File: src/rtl/snes_video_patgen.sv
// SNES-style 256x224 test-pattern source driving the retimer pixel input.
// Define VIDEO_PATGEN_BORDER_EN to add a white frame around the active area.
module snes_video_patgen #(
  parameter int DOT_DIV     = 4,
  parameter int H_ACTIVE    = 256,
  parameter int H_TOTAL     = 341,
  parameter int HSYNC_START = 274,
  parameter int HSYNC_LEN   = 25,
  parameter int V_ACTIVE    = 224,
  parameter int V_TOTAL     = 262
) (
  input  logic        input_clk,
  input  logic        rst_n,
  input  logic [1:0]  pattern_sel,
  input  logic [23:0] solid_rgb,
  output logic        dot_clock,
  output logic [7:0]  R_out,
  output logic [7:0]  G_out,
  output logic [7:0]  B_out,
  output logic        out_valid,
  output logic        hsync,
  output logic        vblank,
  output logic [7:0]  frame_ctr
);

  localparam int DW = $clog2(DOT_DIV);
  localparam logic [DW-1:0] DIV_LAST = DW'(DOT_DIV - 1);
  localparam logic [DW-1:0] DIV_HALF = DW'(DOT_DIV / 2);
  localparam logic [8:0] H_LAST = 9'(H_TOTAL - 1);
  localparam logic [8:0] V_LAST = 9'(V_TOTAL - 1);
  localparam logic [9:0] H_ACT  = 10'(H_ACTIVE);
  localparam logic [9:0] V_ACT  = 10'(V_ACTIVE);
  localparam logic [9:0] HS_BEG = 10'(HSYNC_START);
  localparam logic [9:0] HS_END = 10'(HSYNC_START + HSYNC_LEN);
`ifdef VIDEO_PATGEN_BORDER_EN
  localparam logic [8:0] H_EDGE = 9'(H_ACTIVE - 1);
  localparam logic [8:0] V_EDGE = 9'(V_ACTIVE - 1);
`endif

  logic [DW-1:0] div_ctr;
  logic [DW-1:0] div_nx;
  logic [8:0]    hx;
  logic [8:0]    vy;
  logic [8:0]    hx_nx;
  logic [8:0]    vy_nx;
  logic [1:0]    pat_q;
  logic [1:0]    pat_nx;
  logic [7:0]    fc_nx;
  logic [23:0]   pix;
  logic [23:0]   rgb_nx;
  logic          first_q;
  logic          adv;
  logic          h_wrap;
  logic          f_wrap;
  logic          valid_nx;
  logic          hsync_nx;
  logic          vblank_nx;

  // first_q forces the dot advance on the first edge out of reset
  always_comb begin
    adv    = first_q || (div_ctr == DIV_LAST);
    div_nx = adv ? '0 : div_ctr + DW'(1);
    h_wrap = (hx == H_LAST);
    hx_nx  = h_wrap ? '0 : hx + 9'd1;
    vy_nx  = vy;
    if (h_wrap) begin
      vy_nx = (vy == V_LAST) ? '0 : vy + 9'd1;
    end
    f_wrap    = h_wrap && (vy == V_LAST) && !first_q;
    fc_nx     = frame_ctr + {7'd0, f_wrap};
    pat_nx    = (hx_nx == '0 && vy_nx == '0) ? pattern_sel : pat_q;
    valid_nx  = ({1'b0, hx_nx} < H_ACT) && ({1'b0, vy_nx} < V_ACT);
    hsync_nx  = ({1'b0, hx_nx} >= HS_BEG) && ({1'b0, hx_nx} < HS_END);
    vblank_nx = ({1'b0, vy_nx} >= V_ACT);

    pix = '0;
    unique case (pat_nx)
      2'd0: pix = {{8{~hx_nx[7]}}, {8{~hx_nx[6]}}, {8{~hx_nx[5]}}};
      2'd1: pix = {24{hx_nx[3] ^ vy_nx[3]}};
      2'd2: pix = {hx_nx[7:0], vy_nx[7:0], fc_nx};
      2'd3: pix = solid_rgb;
    endcase
`ifdef VIDEO_PATGEN_BORDER_EN
    if (hx_nx == '0 || hx_nx == H_EDGE ||
        vy_nx == '0 || vy_nx == V_EDGE) begin
      pix = 24'hFF_FFFF;
    end
`endif
    rgb_nx = valid_nx ? pix : '0;
  end

  always_ff @(posedge input_clk or negedge rst_n) begin
    if (!rst_n) begin
      first_q   <= 1'b1;
      div_ctr   <= '0;
      hx        <= H_LAST;
      vy        <= V_LAST;
      pat_q     <= 2'd0;
      frame_ctr <= 8'd0;
      dot_clock <= 1'b0;
      R_out     <= 8'd0;
      G_out     <= 8'd0;
      B_out     <= 8'd0;
      out_valid <= 1'b0;
      hsync     <= 1'b0;
      vblank    <= 1'b1;
    end else begin
      first_q <= 1'b0;
      div_ctr <= div_nx;
      if (adv) begin
        hx        <= hx_nx;
        vy        <= vy_nx;
        pat_q     <= pat_nx;
        frame_ctr <= fc_nx;
        dot_clock <= 1'b1;
        {R_out, G_out, B_out} <= rgb_nx;
        out_valid <= valid_nx;
        hsync     <= hsync_nx;
        vblank    <= vblank_nx;
      end else if (div_nx == DIV_HALF) begin
        dot_clock <= 1'b0;
      end
    end
  end

endmodule

File: config.mk
export PLATFORM = asap7
export DESIGN_NAME = snes_video_patgen
export DESIGN_NICKNAME = d
export VERILOG_FILES = /design/src/rtl/snes_video_patgen.sv
export SDC_FILE = /design/constraint.sdc
export NUM_CORES = 1
export LEC_CHECK = 0
export BUFFER_PORTS_ARGS = -buffer_cell BUFx2_ASAP7_75t_R
export CELL_PAD_IN_SITES_DETAIL_PLACEMENT = 1
export CELL_PAD_IN_SITES_GLOBAL_PLACEMENT = 2
export CORE_MARGIN = 2.5
export CORE_UTILIZATION = 41
export CORNER = WC
export DETAILED_ROUTE_END_ITERATION = 10
export PLACE_DENSITY = 0.92
export RECOVER_POWER = 25
export SYNTH_ARGS = -nofsm -noshare
export SYNTH_HDL_FRONTEND = slang
export SYNTH_SLANG_ARGS = --single-unit
File: constraint.sdc
# times in ps, capacitances in fF
create_clock -name input_clk -period 1190 [get_ports input_clk]
set_input_delay 238 -clock input_clk [delete_from_list [all_inputs] [get_ports input_clk]]
set_output_delay 238 -clock input_clk [all_outputs]
set_load 2 [all_outputs]
File: asap7_excerpts/config.mk
# From asap7/config.mk (excerpt)
# A value set with ?= is a default, which the design's own settings replace.
export DONT_USE_CELLS          = *x1p*_ASAP7* *xp*_ASAP7*
export DONT_USE_CELLS          += SDF* ICG*
export IO_PLACER_H             ?= M4
export IO_PLACER_V             ?= M5
export MIN_ROUTING_LAYER       ?= M2
export MIN_CLK_ROUTING_LAYER   ?= M4
export MAX_ROUTING_LAYER       ?= M7
File: asap7_excerpts/tech.lef
# From asap7/lef/asap7_tech_1x_201209.lef (excerpt)
LAYER M1
  TYPE ROUTING ;
  DIRECTION VERTICAL ;
  PITCH 0.036 ;
  WIDTH 0.018 ;
END M1
LAYER M2
  TYPE ROUTING ;
  DIRECTION HORIZONTAL ;
  WIDTH 0.018 ;
  PITCH 0.045 0.036 ;
END M2
LAYER M3
  TYPE ROUTING ;
  DIRECTION VERTICAL ;
  PITCH 0.036 ;
  WIDTH 0.018 ;
END M3
LAYER M4
  TYPE ROUTING ;
  DIRECTION HORIZONTAL ;
  PITCH 0.048 ;
  WIDTH 0.024 ;
END M4
LAYER M5
  TYPE ROUTING ;
  DIRECTION VERTICAL ;
  PITCH 0.048 ;
  WIDTH 0.024 ;
END M5
LAYER M6
  TYPE ROUTING ;
  DIRECTION HORIZONTAL ;
  PITCH 0.064 ;
  WIDTH 0.032 ;
END M6
LAYER M7
  TYPE ROUTING ;
  DIRECTION VERTICAL ;
  PITCH 0.064 ;
  WIDTH 0.032 ;
  TYPE ROUTING ;
  DIRECTION VERTICAL ;
END M7
# From asap7/lef/asap7sc7p5t_28_R_1x_220121a.lef (excerpt)
SITE asap7sc7p5t
  CLASS CORE ;
  SIZE 0.054 BY 0.270 ;
END asap7sc7p5t
File: asap7_excerpts/setRC.tcl
# From asap7/setRC.tcl (excerpt)
# Resistance in kohm and capacitance in fF, per um of wire. Final timing uses extracted values instead.
set_layer_rc -layer M2 -resistance 4.62311E-02 -capacitance 1.84542E-01
set_layer_rc -layer M3 -resistance 3.63251E-02 -capacitance 1.53955E-01
set_layer_rc -layer M4 -resistance 2.03083E-02 -capacitance 1.89434E-01
set_layer_rc -layer M5 -resistance 1.93005E-02 -capacitance 1.71593E-01
set_layer_rc -layer M6 -resistance 1.18619E-02 -capacitance 1.76146E-01
set_layer_rc -layer M7 -resistance 1.25311E-02 -capacitance 1.47030E-01
set_wire_rc -signal -resistance 3.23151E-02 -capacitance 1.73323E-01
set_wire_rc -clock -resistance 5.13971E-02 -capacitance 1.44549E-01
File: asap7_excerpts/cells.lib
/* Parts of the Liberty data used for synthesis and timing (excerpt, values as in the source). It
   holds, for a selection of cell families, the type with the most instances after synthesis (run
   1). It also covers part of the worst setup path after synthesis (run 1). Delay tables are given
   for some arcs of that path. The other tables are samples, cut to their first index points. Units
   and nominal conditions, the same in each file, are given once. Other cells, attributes and tables
   are omitted. */
/* asap7/lib/NLDM/asap7sc7p5t_INVBUF_RVT_SS_nldm_220122.lib.gz */
library (asap7sc7p5t_INVBUF_RVT_SS_nldm_211120) {
  delay_model : table_lookup;
  capacitive_load_unit (1,ff);
  leakage_power_unit : "1pW";
  time_unit : "1ps";
  voltage_unit : "1V";
  nom_temperature : 100;
  nom_voltage : 0.63;
  operating_conditions (PVT_0P63V_100C) {
    process : 1;
    temperature : 100;
    voltage : 0.63;
  }
  lu_table_template (delay_template_7x7_x1) {
    variable_1 : input_net_transition;
    variable_2 : total_output_net_capacitance;
  }
  cell (BUFx6f_ASAP7_75t_R) {
    area : 0.1458;
    pin (Y) {
      direction : output;
      function : "A";
      timing () {
        related_pin : "A";
        timing_sense : positive_unate;
        timing_type : combinational;
        cell_fall (delay_template_7x7_x1) {
          index_1 ("5, 10, 20, 40, 80, 160, 320");
          index_2 ("2.88, 5.76, 11.52, 23.04, 46.08, 92.16, 184.32");
          values ( \
            "23.4347, 26.8166, 32.4494, 42.4492, 61.4884, 99.0754, 174.014", \
            "25.3251, 28.6431, 34.2268, 44.2316, 63.2571, 100.827, 175.808", \
            "28.8082, 32.1925, 37.8381, 47.8333, 66.8814, 104.484, 179.415", \
            "35.6888, 39.0962, 44.7122, 54.6717, 73.7153, 111.175, 186.126", \
            "45.8207, 49.4843, 55.4354, 65.6246, 84.6795, 122.125, 197.015", \
            "59.1864, 63.2342, 69.599, 80.1976, 99.4632, 136.81, 211.456", \
            "76.2117, 80.7925, 87.8708, 99.0524, 118.571, 156.154, 230.7" \
          );
        }
      }
    }
    pin (A) {
      direction : input;
      capacitance : 1.11924;
    }
  }
  cell (INVx1_ASAP7_75t_R) {
    area : 0.04374;
    leakage_power () {
      value : 707.158;
    }
    pin (Y) {
      direction : output;
      function : "!A";
    }
    pin (A) {
      direction : input;
      capacitance : 0.578766;
    }
  }
}
/* asap7/lib/NLDM/asap7sc7p5t_OA_RVT_SS_nldm_211120.lib.gz */
library (asap7sc7p5t_OA_RVT_SS_nldm_211120) {
  lu_table_template (delay_template_7x7_x1) {
    variable_1 : input_net_transition;
    variable_2 : total_output_net_capacitance;
  }
  cell (OA21x2_ASAP7_75t_R) {
    area : 0.10206;
    pin (Y) {
      direction : output;
      function : "(A1 * B) + (A2 * B)";
      timing () {
        related_pin : "A2";
        timing_sense : positive_unate;
        timing_type : combinational;
        cell_fall (delay_template_7x7_x1) {
          index_1 ("5, 10, 20, 40, 80, 160, 320");
          index_2 ("1.44, 2.88, 5.76, 11.52, 23.04, 46.08, 92.16");
          values ( \
            "36.3542, 41.6425, 50.3107, 65.4492, 93.8916, 149.887, 261.491", \
            "37.5115, 42.8057, 51.4947, 66.6282, 95.089, 151.069, 262.691", \
            "40.2472, 45.5464, 54.2292, 69.3836, 97.8438, 153.856, 265.462", \
            "46.4492, 51.7218, 60.1648, 75.3019, 103.77, 159.76, 271.35", \
            "56.8295, 62.3002, 71.2346, 86.4536, 114.849, 170.728, 282.341", \
            "70.5312, 76.339, 85.5369, 101.148, 129.934, 185.633, 297.183", \
            "88.6394, 95.0506, 104.884, 120.912, 149.792, 206.081, 318.103" \
          );
        }
      }
    }
    pin (A1) {
      direction : input;
      capacitance : 0.513005;
    }
    pin (A2) {
      direction : input;
      capacitance : 0.542924;
    }
    pin (B) {
      direction : input;
      capacitance : 0.531608;
    }
  }
}
/* asap7/lib/NLDM/asap7sc7p5t_SEQ_RVT_SS_nldm_220123.lib */
library (asap7sc7p5t_SEQ_RVT_SS_nldm_220123) {
  power_lut_template (passive_power_template_7x1) {
    variable_1 : input_transition_time;
  }
  cell (DFFASRHQNx1_ASAP7_75t_R) {
    area : 0.37908;
    leakage_power () {
      value : 4004.39;
    }
    pin (QN) {
      direction : output;
      function : "IQN";
    }
    pin (CLK) {
      direction : input;
      capacitance : 0.433982;
      internal_power () {
        when : "(!D * !RESETN * !SETN * !QN)";
        rise_power (passive_power_template_7x1) {
          index_1 ("5, 10, 20");
          values ( \
            "0.212268, 0.210696, 0.208206" \
          );
        }
      }
    }
    pin (D) {
      direction : input;
      capacitance : 0.527811;
    }
    pin (RESETN) {
      direction : input;
      capacitance : 0.704025;
    }
    pin (SETN) {
      direction : input;
      capacitance : 1.02641;
    }
    ff (IQN,IQNN) {
      clear : "!SETN";
      clocked_on : "CLK";
      next_state : "!D";
      preset : "!RESETN";
    }
  }
}
/* asap7/lib/NLDM/asap7sc7p5t_SIMPLE_RVT_SS_nldm_211120.lib.gz */
library (asap7sc7p5t_SIMPLE_RVT_SS_nldm_211120) {
  lu_table_template (delay_template_7x7_x1) {
    variable_1 : input_net_transition;
    variable_2 : total_output_net_capacitance;
  }
  cell (OR2x2_ASAP7_75t_R) {
    area : 0.08748;
    pin (Y) {
      direction : output;
      function : "(A) + (B)";
      timing () {
        related_pin : "A";
        timing_sense : positive_unate;
        timing_type : combinational;
        cell_fall (delay_template_7x7_x1) {
          index_1 ("5, 10, 20, 40, 80, 160, 320");
          index_2 ("1.44, 2.88, 5.76, 11.52, 23.04, 46.08, 92.16");
          values ( \
            "35.482, 40.6937, 49.3193, 64.3653, 92.7919, 148.784, 260.431", \
            "36.8618, 42.101, 50.722, 65.7727, 94.2038, 150.192, 261.849", \
            "39.4118, 44.6492, 53.2617, 68.3489, 96.7655, 152.782, 264.424", \
            "44.2834, 49.4875, 58.1488, 73.2201, 101.653, 157.664, 269.293", \
            "52.104, 57.5934, 66.4009, 81.6684, 110.13, 166.133, 277.745", \
            "62.4248, 68.1651, 77.5249, 93.1923, 121.838, 177.845, 289.44", \
            "75.6178, 81.9792, 91.8812, 108.094, 137.037, 193.357, 305.081" \
          );
        }
      }
    }
    pin (A) {
      direction : input;
      capacitance : 0.473034;
    }
    pin (B) {
      direction : input;
      capacitance : 0.486821;
    }
  }
  cell (OR3x1_ASAP7_75t_R) {
    area : 0.08748;
    leakage_power () {
      value : 1201.74;
    }
    pin (Y) {
      direction : output;
      function : "(A) + (B) + (C)";
    }
    pin (A) {
      direction : input;
      capacitance : 0.549179;
    }
    pin (B) {
      direction : input;
      capacitance : 0.510903;
    }
    pin (C) {
      direction : input;
      capacitance : 0.511424;
    }
  }
}
# Yosys cells after proc, flatten, opt, wreduce, memory -nomap -nowiden
# Index checks and enable logic that the tools add are counted.
# totals
regBits	59
inputBits	28
out_inout_bits	36
wordCells	53
# classes
add_sub_neg	4
magnitude_cmp	5
eq_ne	7
mux	9
bitwise_logic	4
reduce_logical	11
# op_table
operator	count
$pmux W24 S4	1
$mux W9	3
$mux W24	1
$add A9 B1 Y9 const B	2
$eq A9 B9 Y1 const B	2
$logic_not A9 Y1	2
$lt A9 B9 Y1 const B	2
$ge A9 B8 Y1 const B	1
$ge A9 B9 Y1 const B	1
$lt A9 B8 Y1 const B	1
$add A8 B1 Y8	1
$eq A2 B2 Y1 const B	4
$logic_and A1 B1 Y1	5
$mux W2	2
$not A1 Y1	3
$add A2 B1 Y2 const B	1
$eq A2 B1 Y1 const B	1
$logic_not A2 Y1	1
$mux W1	2
$reduce_bool A2 Y1	1
$logic_not A1 Y1	1
$logic_or A1 B1 Y1	1
$xor A1 B1 Y1	1

# Longest topological paths before layout
# Gate-level depths: netlist (run 1).
# logic_depth
ltp_word	9
ltp_mapped	12
ltp_nobuf	9

# Cells and area after synthesis (run 1), for the excerpt's cell types
# synth_cell_usage
cell	count	area_um2
DFFASRHQNx1	59	22.366
INVx1	58	2.537
OR3x1	28	2.449
OA21x2	10	1.021
OR2x2	4	0.350
BUFx6f	3	0.437
types not in the excerpt (27)	248	26.594
total	410	55.754

# Cell delays on the worst setup path before layout (run 1)
# OpenSTA, ideal clock, no wires.
# synth_launch
kind	register to register
launch_clock_arrival_ps	0.0
# synth_arcs
cell	arc	edges	input_transition_ps	load_cap_fF	arc_delay_ps
DFFASRHQNx1	CLK -> QN	rise -> fall	0.0	1.12	83.7
BUFx6f	A -> Y	fall -> fall	40.5	6.54	40.0
OR3x1	C -> Y	fall -> fall	18.9	3.85	65.9
OR4x1	D -> Y	fall -> fall	49.3	3.34	83.3
OR3x1	C -> Y	fall -> fall	49.4	1.44	56.9
OA21x2	A2 -> Y	fall -> fall	27.0	0.47	38.9
OR5x1	E -> Y	fall -> fall	14.5	2.49	87.9
OA21x2	A2 -> Y	fall -> fall	44.9	0.99	46.1
OR2x2	A -> Y	fall -> fall	16.1	2.28	41.5
BUFx3	A -> Y	fall -> fall	21.8	4.21	36.7
AO32x1	A3 -> Y	fall -> fall	21.6	0.51	47.3
OR3x1	C -> Y	fall -> fall	16.7	0.52	44.1
# synth_path_end
arrival_time_ps	672.1
t_required_ps	1177.0
setup_slack_ps	504.8

==> summary.txt, run 1 <==
STA
  – Setup WS post-layout: ~380 ps
  – Crit path time final: around 810 ps
  – Clock Skew: 6.870 ps
  – Setup TNS: 0 ps
  – Maximum clock rate: between 1 and 1.5 GHz
  – Unrepaired setup endpoints after global routing: no
  – Relative slew margins: around a fifth
  – Endpoints failing setup: 0
  – Period utilization: 67.83%
  – Hold slack final: about 82 ps
  – Count of final hold-check violations: 0
  – Final slew viol count: 0
  – Worst-Margin Slew: 259.2 ps

Worst setup path
  – CP peak stage delay: between 150 and 200 ps
  – R2R setup slack: 383 ps
  – Worst setup EP type: flip-flop
  – Crit Path Class: flip-flop to flip-flop
  – Worst Setup SP: hx[0]
  – RR Endpoint: B_out[4]
  – CP Max Fanout: 28
  – Worst EP required: ~1300 ps
  – Crit-path cells: OR3x1 -> OR4x1 -> OR3x1 -> XOR2x2 -> AND2x2 -> NOR3x1 -> BUFx2 -> AO32x1 -> AO221x1
  – FF-to-FF path depth: 9
  – Crit path top cell by count: OR3x1
  – Crit-path slowest cell: DFFASRHQNx1
  – Startpoint Class: flip-flop
  – Reg2Reg Launch Point: hx[0]
  – Crit path DAT: 870 ps

Placement
  – GPL Wtd Cong: around 0.54
  – Post-place setup slack: 388.1 ps
  – Port buffer count: 63
  – Final HPWL DP: roughly 1.1 mm

Finish
  – Register area: between 20 and 25 um2
  – Most frequent cells in the layout: BUFx2, DFFASRHQNx1, TIEHIx1
  – Antenna cell count: 0
  – Post-layout nets: between 500 and 600
  – P&R area growth vs syn: 17.42%
  – Area occupied by multi-input gates: between 20 and 30 um2
  – Layout cell share with drive strength beyond 1: about 29%
  – Layout fillers: around 900
  – Most common cell after layout, fill and taps aside: BUFx2

Synth
  – Mapped cell area: 55.75 um2
  – Total of warnings raised by yosys: 1
  – Synth unique cells: 33
  – Synth Register Bits: 59
  – Cells after Synth: a little over 400
  – Syn avg cell area: ~0.14 um2
  – Seq/Total Area, Yosys: 40.12%

Clocking
  – TritonCTS buffer count: 9
  – Clock slew seen by the registers of the worst setup and hold paths: 31 ps
  – H-tree depth: 3
  – CTS sink cnt: 59
  – Post-CTS setup buffers: 0
  – Insertion delay to the later sink of the worst-skew pair: just over 90 ps
  – Hold buffers post-CTS: 0
  – CTS root buf: BUFx4
  – Post-CTS sizing: 0
  – Worst-case clock buffer depth: 2
  – CTS tree: done

Hold path
  – Worst Hold Class: flip-flop to flip-flop
  – HP Start: hsync
  – Hold path cells: 1
  – Worst Hold End: hsync

Job
  – Maxcap violations: 0

Detailed routing
  – Post-detailed-route count of antenna-violating nets: 0
  – Avg WL per Cell: 2.263 um
  – Iter 0 DRT Violations: about 110
  – Drt pass-1 iters: 3
  – Remaining DRCs: 0
  – Routed vias/inst: about 7
  – DRT Wirelength: about 1.4 mm
  – Vias: roughly 4300

GRT
  – Vias in the first global route: about 4000
  – Grt total ovfl: 0
  – Total GRT Usage: 6.014%
  – Largest net degree at the start of global routing: 42
  – First-pass GRT wire length: ~2.1 mm

Floorplan
  – Top-Level Pins: 64
  – Initial Utilization: 42.35%
  – Die H: 16.66 um
  – Core footprint: between 100 and 150 um2
  – Die area: 277.6 um2
  – Site row count: 42
  – Chip width: approximately 17 um

Status
  – Run status: finished clean

Power
  – Cell Pwr Density: about 2000 nW/um2
  – Leakage: approximately 0.68 uW
  – VDD IR-drop max: about 0.7 mV
-- power by group --
part	switching [uW]	internal, uW	total, uW
Sequential	7.23	44.8	52.1
Combinational	23.3	22.1	45.9
Clock	17.8	17.8	35.6
Total	48.3	84.7	134
-- flip-flops by register name, indices dropped and copies added (netlist names) --
| signal | cells |
|---|---|
| B_out | 8 |
| G_out | 8 |
| R_out | 8 |
| div_ctr | 2 |
| dot_clock | 1 |
| first_q | 1 |
| frame_ctr | 8 |
| hsync | 1 |
| hx | 9 |
| out_valid | 1 |
| pat_q | 2 |
| vblank | 1 |
| vy | 9 |
-- Yosys cell counts, drive strengths merged --
master / instances / area share (%)
DFFASRHQN: 59 / 40
INV: 58 / 4.6
OR3: 28 / 4.4
AO21: 27 / 4.2
AND2: 24 / 3.8
AND3: 24 / 3.8
XNOR2: 24 / 6.9
BUF: 22 / 3.3
AO32: 19 / 4.0
NOR2: 19 / 3.0
NAND2: 15 / 2.4
AND4: 10 / 1.8
OA21: 10 / 1.8
AO221: 9 / 2.4
OAI21: 8 / 1.7
OR4: 8 / 1.5
OR5: 7 / 1.5
XOR2: 6 / 1.7
AO22: 5 / 1.2
AND5: 4 / 0.84
AOI21: 4 / 0.84
OA211: 4 / 0.84
OR2: 4 / 0.63
AOI211: 2 / 0.63
AOI22: 2 / 0.52
NAND3: 2 / 0.58
NOR3: 2 / 0.58
OA22: 1 / 0.26
OAI22: 1 / 0.26
TIEHI: 1 / 0.078
TIELO: 1 / 0.078
-- layer usage --
| layer | up-vias | track usage (%) | routed length, um |
|---|---|---|---|
| M5 | 2 | 2.651 | 77 |
| M2 | 2408 | 13.65 | 554 |
| M4 | 58 | 1.847 | 112 |
| M3 | 224 | 11.23 | 642 |
| M1 | 1607 | - | - |
| M6 | 0 | 0 | 0 |
| M7 | - | 0 | 0 |
-- critical path: cells and delay by family, from the launching register on --
kind,cells,cell delay [ps]
flops,1,151
xor+xnor,1,43
simple gates,5,395
buf+inv,1,97
compound gates,2,86
-- metrics by stage --
| step | area [um2] | util (%) | power [uW] | instances |
|---|---|---|---|---|
| floorplan | 58.29 | - | 89.59 | 468 |
| global placement | 63.80 | 48.46 | 98.84 | 597 |
| detailed placement | 63.80 | 48.46 | 99.54 | 597 |
| CTS | 65.49 | 49.75 | 134.9 | 613 |
| global route | 65.46 | 49.72 | 139.3 | 613 |
| finish | 65.46 | 49.72 | 133.7 | 613 |
-- how the worst max path moves through the flow --
| stage | to | slack, ps | cells after the start |
|---|---|---|---|
| floorplan | R_out[2] | 505 | 11 |
| global placement | B_out[4] | 408 | 9 |
| detailed placement | B_out[4] | 388 | 9 |
| CTS | B_out[4] | 385 | 9 |
| global route | B_out[4] | 355 | 9 |
| finish | B_out[4] | 383 | 9 |
-- final cells by class --
class / count / area share [%]
Multi-Input combinational cell: 269 / 44.16
Sequential cell: 59 / 34.16
Timing Repair Buffer: 67 / 7.461
Tie cell: 60 / 4.009
Inverter: 58 / 3.875
Tap cell: 84 / 3.742
Clock buffer: 13 / 2.205
Clock inverter: 3 / 0.3786
-- kinds of logic (layout without fill, tap and decap cells) --
kind of cell              after synthesis  in the layout  share of synthesized area (%)
and+or+nand+nor                       147            147                          24.63
AOI/OAI and AO/OA                      92             92                          18.59
buffers and inverters                  80            141                          7.871
DFF                                    59             59                          40.12
xor gates and xnor gates               30             30                          8.630
other                                   2             60                         0.1569
(Power assumes the default switching activity.)
==> run 2: changes to the inputs <==
--- a/config.mk
+++ b/config.mk
@@ -9,10 +9,10 @@
 export CELL_PAD_IN_SITES_DETAIL_PLACEMENT = 1
 export CELL_PAD_IN_SITES_GLOBAL_PLACEMENT = 2
 export CORE_MARGIN = 2.5
-export CORE_UTILIZATION = 41
+export CORE_UTILIZATION = 38
 export CORNER = WC
 export DETAILED_ROUTE_END_ITERATION = 10
-export PLACE_DENSITY = 0.92
+export PLACE_DENSITY = 0.86
 export RECOVER_POWER = 25
 export SYNTH_ARGS = -nofsm -noshare
 export SYNTH_HDL_FRONTEND = slang
==> constraint.sdc (replaced) <==
# times in ps, capacitances in fF
create_clock -name input_clk -period 791 [get_ports input_clk]
set_input_delay 158.2 -clock input_clk [delete_from_list [all_inputs] [get_ports input_clk]]
set_output_delay 158.2 -clock input_clk [all_outputs]
set_load 2 [all_outputs]
==> run 2 against run 1 <==
Total power rose by 56%. Worst setup slack got worse by 330 ps. Fmax rose by 8.7%. Sequential power rose by 43%. Die area rose by 5.5%. Design area rose by 1.5%. Cell count rose by 2.1%. Routed wire length fell by 2.1%. Sequential share of layout area fell by 0.50 points. Worst hold slack improved by 2.5 ps. Largest cell class unchanged. Largest power group is now combinational logic.
==> summary.txt, run 2 (synthesis results as in run 1) <==
Power
  – Leakage: roughly 0.7 uW
  – VDD IR-drop max: roughly 0.85 mV
  – Tot Pwr: around 210 uW
  – Cell Pwr Density: 3141 nW/um2

Floorplan
  – Initial Utilization: approximately two fifths
  – Die H: approximately 17 um
  – Chip width: ~17 um
  – Die area: about 300 um2
  – Top-Level Pins: 64
  – Site row count: between 40 and 50
  – Core footprint: 143.1 um2

Finish
  – Top flop regs: hx (9), vy (9)
  – Most frequent cells in the layout: BUFx2, DFFASRHQNx1, TIEHIx1
  – Antenna cell count: 0
  – Post-layout nets: roughly 560
  – P&R area growth vs syn: 19.17%
  – Most common cell after layout, fill and taps aside: BUFx2
  – Layout fillers: 976
  – Layout cell share with drive strength beyond 1: between 30% and 40%

GRT
  – First-pass GRT wire length: ~2.2 mm
  – Largest net degree at the start of global routing: 42
  – Grt total ovfl: 0
  – Total GRT Usage: under 10%
  – Vias in the first global route: approximately 4000

STA
  – Period utilization: about 94%
  – Count of final hold-check violations: 0
  – Endpoints failing setup: 0
  – Unrepaired setup endpoints after global routing: no
  – Clock Skew: about 6.0 ps
  – Final slew viol count: 0
  – Worst-Margin Slew: approximately 230 ps
  – Maximum clock rate: ~1.3 GHz
  – Crit path time final: 742.3 ps
  – Hold slack final: 84.52 ps
  – Setup TNS: 0 ps
  – Relative slew margins: slightly below 30%

Detailed routing
  – Drt pass-1 iters: 4
  – Iter 0 DRT Violations: 138
  – Avg WL per Cell: 2.169 um
  – Remaining DRCs: 0
  – Vias: between 4000 and 5000
  – Routed vias/inst: around 7
  – DRT Wirelength: about 1.4 mm
  – Post-detailed-route count of antenna-violating nets: 0

Clocking
  – TritonCTS buffer count: 9
  – Clock slew seen by the registers of the worst setup and hold paths: roughly 33 ps
  – CTS sink cnt: a little under 60
  – CTS tree: done
  – CTS root buf: BUFx4
  – H-tree depth: 3
  – Insertion delay to the later sink of the worst-skew pair: ~91 ps
  – Worst-case clock buffer depth: 2

Placement
  – Port buffer count: 63
  – GPL Wtd Cong: ~0.54
  – Final HPWL DP: around 1.1 mm

Worst setup path
  – Crit path DAT: approximately 830 ps
  – Crit Path Class: flip-flop to flip-flop
  – CP Max Fanout: 21
  – Worst setup EP type: flip-flop
  – Startpoint Class: flip-flop
  – FF-to-FF path depth: 9
  – Worst EP required: 876 ps
  – R2R setup slack: ~49 ps

Job
  – Maxcap violations: 0

Hold path
  – Worst Hold Class: flip-flop to flip-flop
  – Hold path cells: 1

Status
  – Run status: finished clean
-- run 2: layout make-up --
| type | count | area, um2 | share of cell area (%) |
|---|---|---|---|
| clock buffers | 12 | 1.531 | 2.304 |
| well taps | 88 | 2.566 | 3.862 |
| multi-input cells | 269 | 28.93 | 43.54 |
| clock inverters | 4 | 0.3499 | 0.5267 |
| repair buffers | 76 | 5.540 | 8.339 |
| flip-flops and latches | 59 | 22.37 | 33.66 |
| tie cells | 60 | 2.624 | 3.950 |
| inverters | 58 | 2.537 | 3.818 |
-- run 2: metrics by stage --
step / util (%) / instance area [um2] / std cells / setup WS (ps)
final: 46.44 / 66.44 / 626 / 48.68
after floorplan: - / 58.29 / 468 / 105.8
after global routing: 46.44 / 66.44 / 626 / 29.83
after CTS: 46.47 / 66.48 / 626 / 18.93
after global placement: 45.16 / 64.60 / 610 / 34.51
after detailed placement: 45.16 / 64.60 / 610 / 23.02
-- run 2: what timing repair did --
| item | in CTS | in global routing |
|---|---|---|
| resized for setup | 0 | 1 |
| setup buffers | 0 | 0 |
| hold buffers | 0 | 0 |
| endpoints found under the setup margin | 0 | 8 |
-- run 2: routing by layer --
layer  global-route usage [%]  vias to the layer above  wire length [um]
M7                          0                        -                 0
M6                          0                        0                 0
M5                      2.157                        0                67
M4                      1.756                       52               110
M3                      10.62                      225               637
M2                      12.77                     2358               543
M1                          -                     1625                 -
-- run 2: final timing paths --
kind / startpoint / end
worst max register to register: hx[2] / R_out[5]
worst min register to register: hsync / hsync
min in group asynchronous: rst_n / out_valid
worst min-delay path: hsync / hsync
worst max-delay path: hx[2] / R_out[5]
max in group asynchronous: rst_n / hx[2]
-- run 2: power by group --
part           internal (uW)  switching [uW]  leakage, uW
Clock                   30.4            27.7       0.0332
Combinational           35.7            39.9        0.531
Sequential              67.3            6.90        0.135
-- run 2: worst max-delay path, stage by stage, from the launching register on --
cell         delay [ps]
DFFASRHQNx1         142
NOR2x1               45
AND3x1               71
AND5x1               91
XNOR2x2              70
OR5x1                79
OR2x2                52
AO21x2               74
AO32x1               63
OR3x1                46
==> run 3: changes to the inputs <==
==> constraint.sdc (replaced) <==
# times in ps, capacitances in fF
create_clock -name input_clk -period 740 [get_ports input_clk]
set_input_delay 148 -clock input_clk [delete_from_list [all_inputs] [get_ports input_clk]]
set_output_delay 148 -clock input_clk [all_outputs]
set_load 2 [all_outputs]
==> run 3 against run 2 <==
Clock power decreased by 4.1%. Sequential share of layout area down 0.39 points. Worst setup slack got worse by 12 ps. Core utilization increased by 0.54 points. Sequential power increased by 5.1%. Worst hold slack worse by 0.74 ps. Largest cell class unchanged.
==> summary.txt, run 3 (synthesis results as in run 1) <==
Clocking
  – Hold buffers post-CTS: 0
  – CTS sink cnt: 59
  – Insertion delay to the later sink of the worst-skew pair: just over 90 ps
  – Post-CTS sizing: 0
  – CTS tree: done
  – CTS root buf: BUFx4
  – Worst-case clock buffer depth: 2
  – Clock slew seen by the registers of the worst setup and hold paths: just over 30 ps
  – Post-CTS setup buffers: 0
  – H-tree depth: 3
  – TritonCTS buffer count: 9

Detailed routing
  – Iter 0 DRT Violations: approximately 140
  – Post-detailed-route count of antenna-violating nets: 0
  – Vias: 4398
  – Drt pass-1 iters: 4
  – Routed vias/inst: about 6.9
  – Avg WL per Cell: about 2.2 um
  – DRT Wirelength: 1.387 mm
  – Remaining DRCs: 0

Power
  – Clock Power Share: 25.6%
  – Cell Pwr Density: 3240 nW/um2
  – Pint: ~140 uW
  – Sw Pwr: between 70 and 80 uW
  – VDD IR-drop max: 0.9511 mV
  – Comb pwr share: approximately two fifths
  – Sequential Power Share: between 30 and 40%
  – Tot Pwr: around 220 uW
  – Leakage: 0.7173 uW
  – Switch share: 35.64%

Floorplan
  – Core footprint: roughly 140 um2
  – Top-Level Pins: 64
  – Chip width: 17.11 um
  – Die H: 17.11 um
  – Initial Utilization: ~39%
  – Die area: 292.8 um2
  – Site row count: 44

Finish
  – Most common cell after layout, fill and taps aside: BUFx2
  – Post-layout nets: around 580
  – P&R area growth vs syn: 20.55%
  – Layout cell share with drive strength beyond 1: about a third
  – Final std cells w/o fill: between 600 and 700
  – Antenna cell count: 0
  – Most frequent cells in the layout: BUFx2, DFFASRHQNx1, TIEHIx1
  – Final instance area: between 60 and 70 um2
  – Top flop regs: hx (9), vy (9)

Worst setup path
  – Worst setup EP type: flip-flop
  – Crit path DAT: approximately 770 ps
  – Crit Path Class: flip-flop to flip-flop
  – CP Max Fanout: 26
  – Startpoint Class: flip-flop
  – Worst EP required: roughly 800 ps

STA
  – Endpoints failing setup: 0
  – Hold slack final: 83.77 ps
  – Final slew viol count: 0
  – Count of final hold-check violations: 0
  – Unrepaired setup endpoints after global routing: no
  – Maximum clock rate: approximately 1.4 GHz
  – Crit path time final: 703.5 ps
  – Period utilization: between 90% and 100%
  – Worst-Margin Slew: ~280 ps
  – Setup TNS: 0 ps
  – Relative slew margins: between 10% and 20%
  – Clock Skew: roughly 7 ps

GRT
  – Largest net degree at the start of global routing: 42
  – Vias in the first global route: about 4000
  – First-pass GRT wire length: 2.201 mm
  – Grt total ovfl: 0
  – Total GRT Usage: just under 6%

Hold path
  – Worst Hold Class: flip-flop to flip-flop

Job
  – Maxcap violations: 0

Placement
  – Cell Count Post-Placement: around 620
  – GPL Wtd Cong: roughly 0.56
  – Final HPWL DP: roughly 1.1 mm
  – Cell Area, Placed: about 66 um2
  – Port buffer count: between 60 and 70

Status
  – Run status: finished clean
[run 3: changes by cell type in the layout (fill, tap and decap cells not counted)]
| cell | before | now |
|---|---|---|
| AO21x1 | 26 | 27 |
| AO21x2 | 1 | 0 |
| BUFx10 | 3 | 2 |
| BUFx2 | 76 | 91 |
| INVx3 | 2 | 1 |
| INVx4 | 1 | 2 |
| INVx6 | 1 | 0 |
[run 3: layout make-up]
cell class / instances / area, um2
Tie cell: 60 / 2.624
Clock inverter: 3 / 0.2479
Tap cell: 88 / 2.566
Sequential cell: 59 / 22.37
Inverter: 58 / 2.537
Clock buffer: 12 / 1.400
Multi-Input combinational cell: 269 / 28.91
Timing Repair Buffer: 90 / 6.561
Fill cell: 995 / 75.85
[run 3: per-layer routing]
layer / track usage (%) / vias to the layer above / wire length, um
M2: 13.34 / 2457 / 559
M5: 2.211 / 0 / 64
M7: 0 / - / 0
M6: 0 / 0 / 0
M4: 1.717 / 54 / 108
M1: - / 1652 / -
M3: 10.93 / 235 / 654
[run 3: worst max-delay path, cell delays in order (launching register included)]
cell and delay [ps]:
DFFASRHQNx1 112, AND4x1 70, AND2x2 40, BUFx2 49, AND4x1 64, XNOR2x2 62
AO21x1 40, NOR3x1 51, BUFx2 91, AO32x1 58, AO221x1 33
[run 3: power by group through the flow]
stage	Combinational (uW)	Clock, uW	Sequential [uW]
2_1_floorplan	64.4	0	79.2
3_3_place_gp	84.1	0	79.6
3_5_place_dp	84.7	0	79.7
4_1_cts	84.9	56.9	78.3
5_1_grt	89.0	59.4	78.8
6_report	83.8	55.8	78.2
[run 3: per-stage QoR]
stage	worst slack, ps	utilization (%)
finish	36.48	46.98
global route	16.94	46.98
CTS	39.78	46.99
detailed placement	43.45	45.84
global placement	51.55	45.84
floorplan	54.83	-
[run 3: final timing paths]
path                       start        end  slack, ps  cells after the start
min                        hsync      hsync         84                      1
min reg2reg                hsync      hsync         84                      1
max reg2reg                hx[1]   B_out[1]         36                     10
min in group asynchronous  rst_n  out_valid         97                      1
max                        hx[1]   B_out[1]         36                     10
max in group asynchronous  rst_n   R_out[7]        440                      2
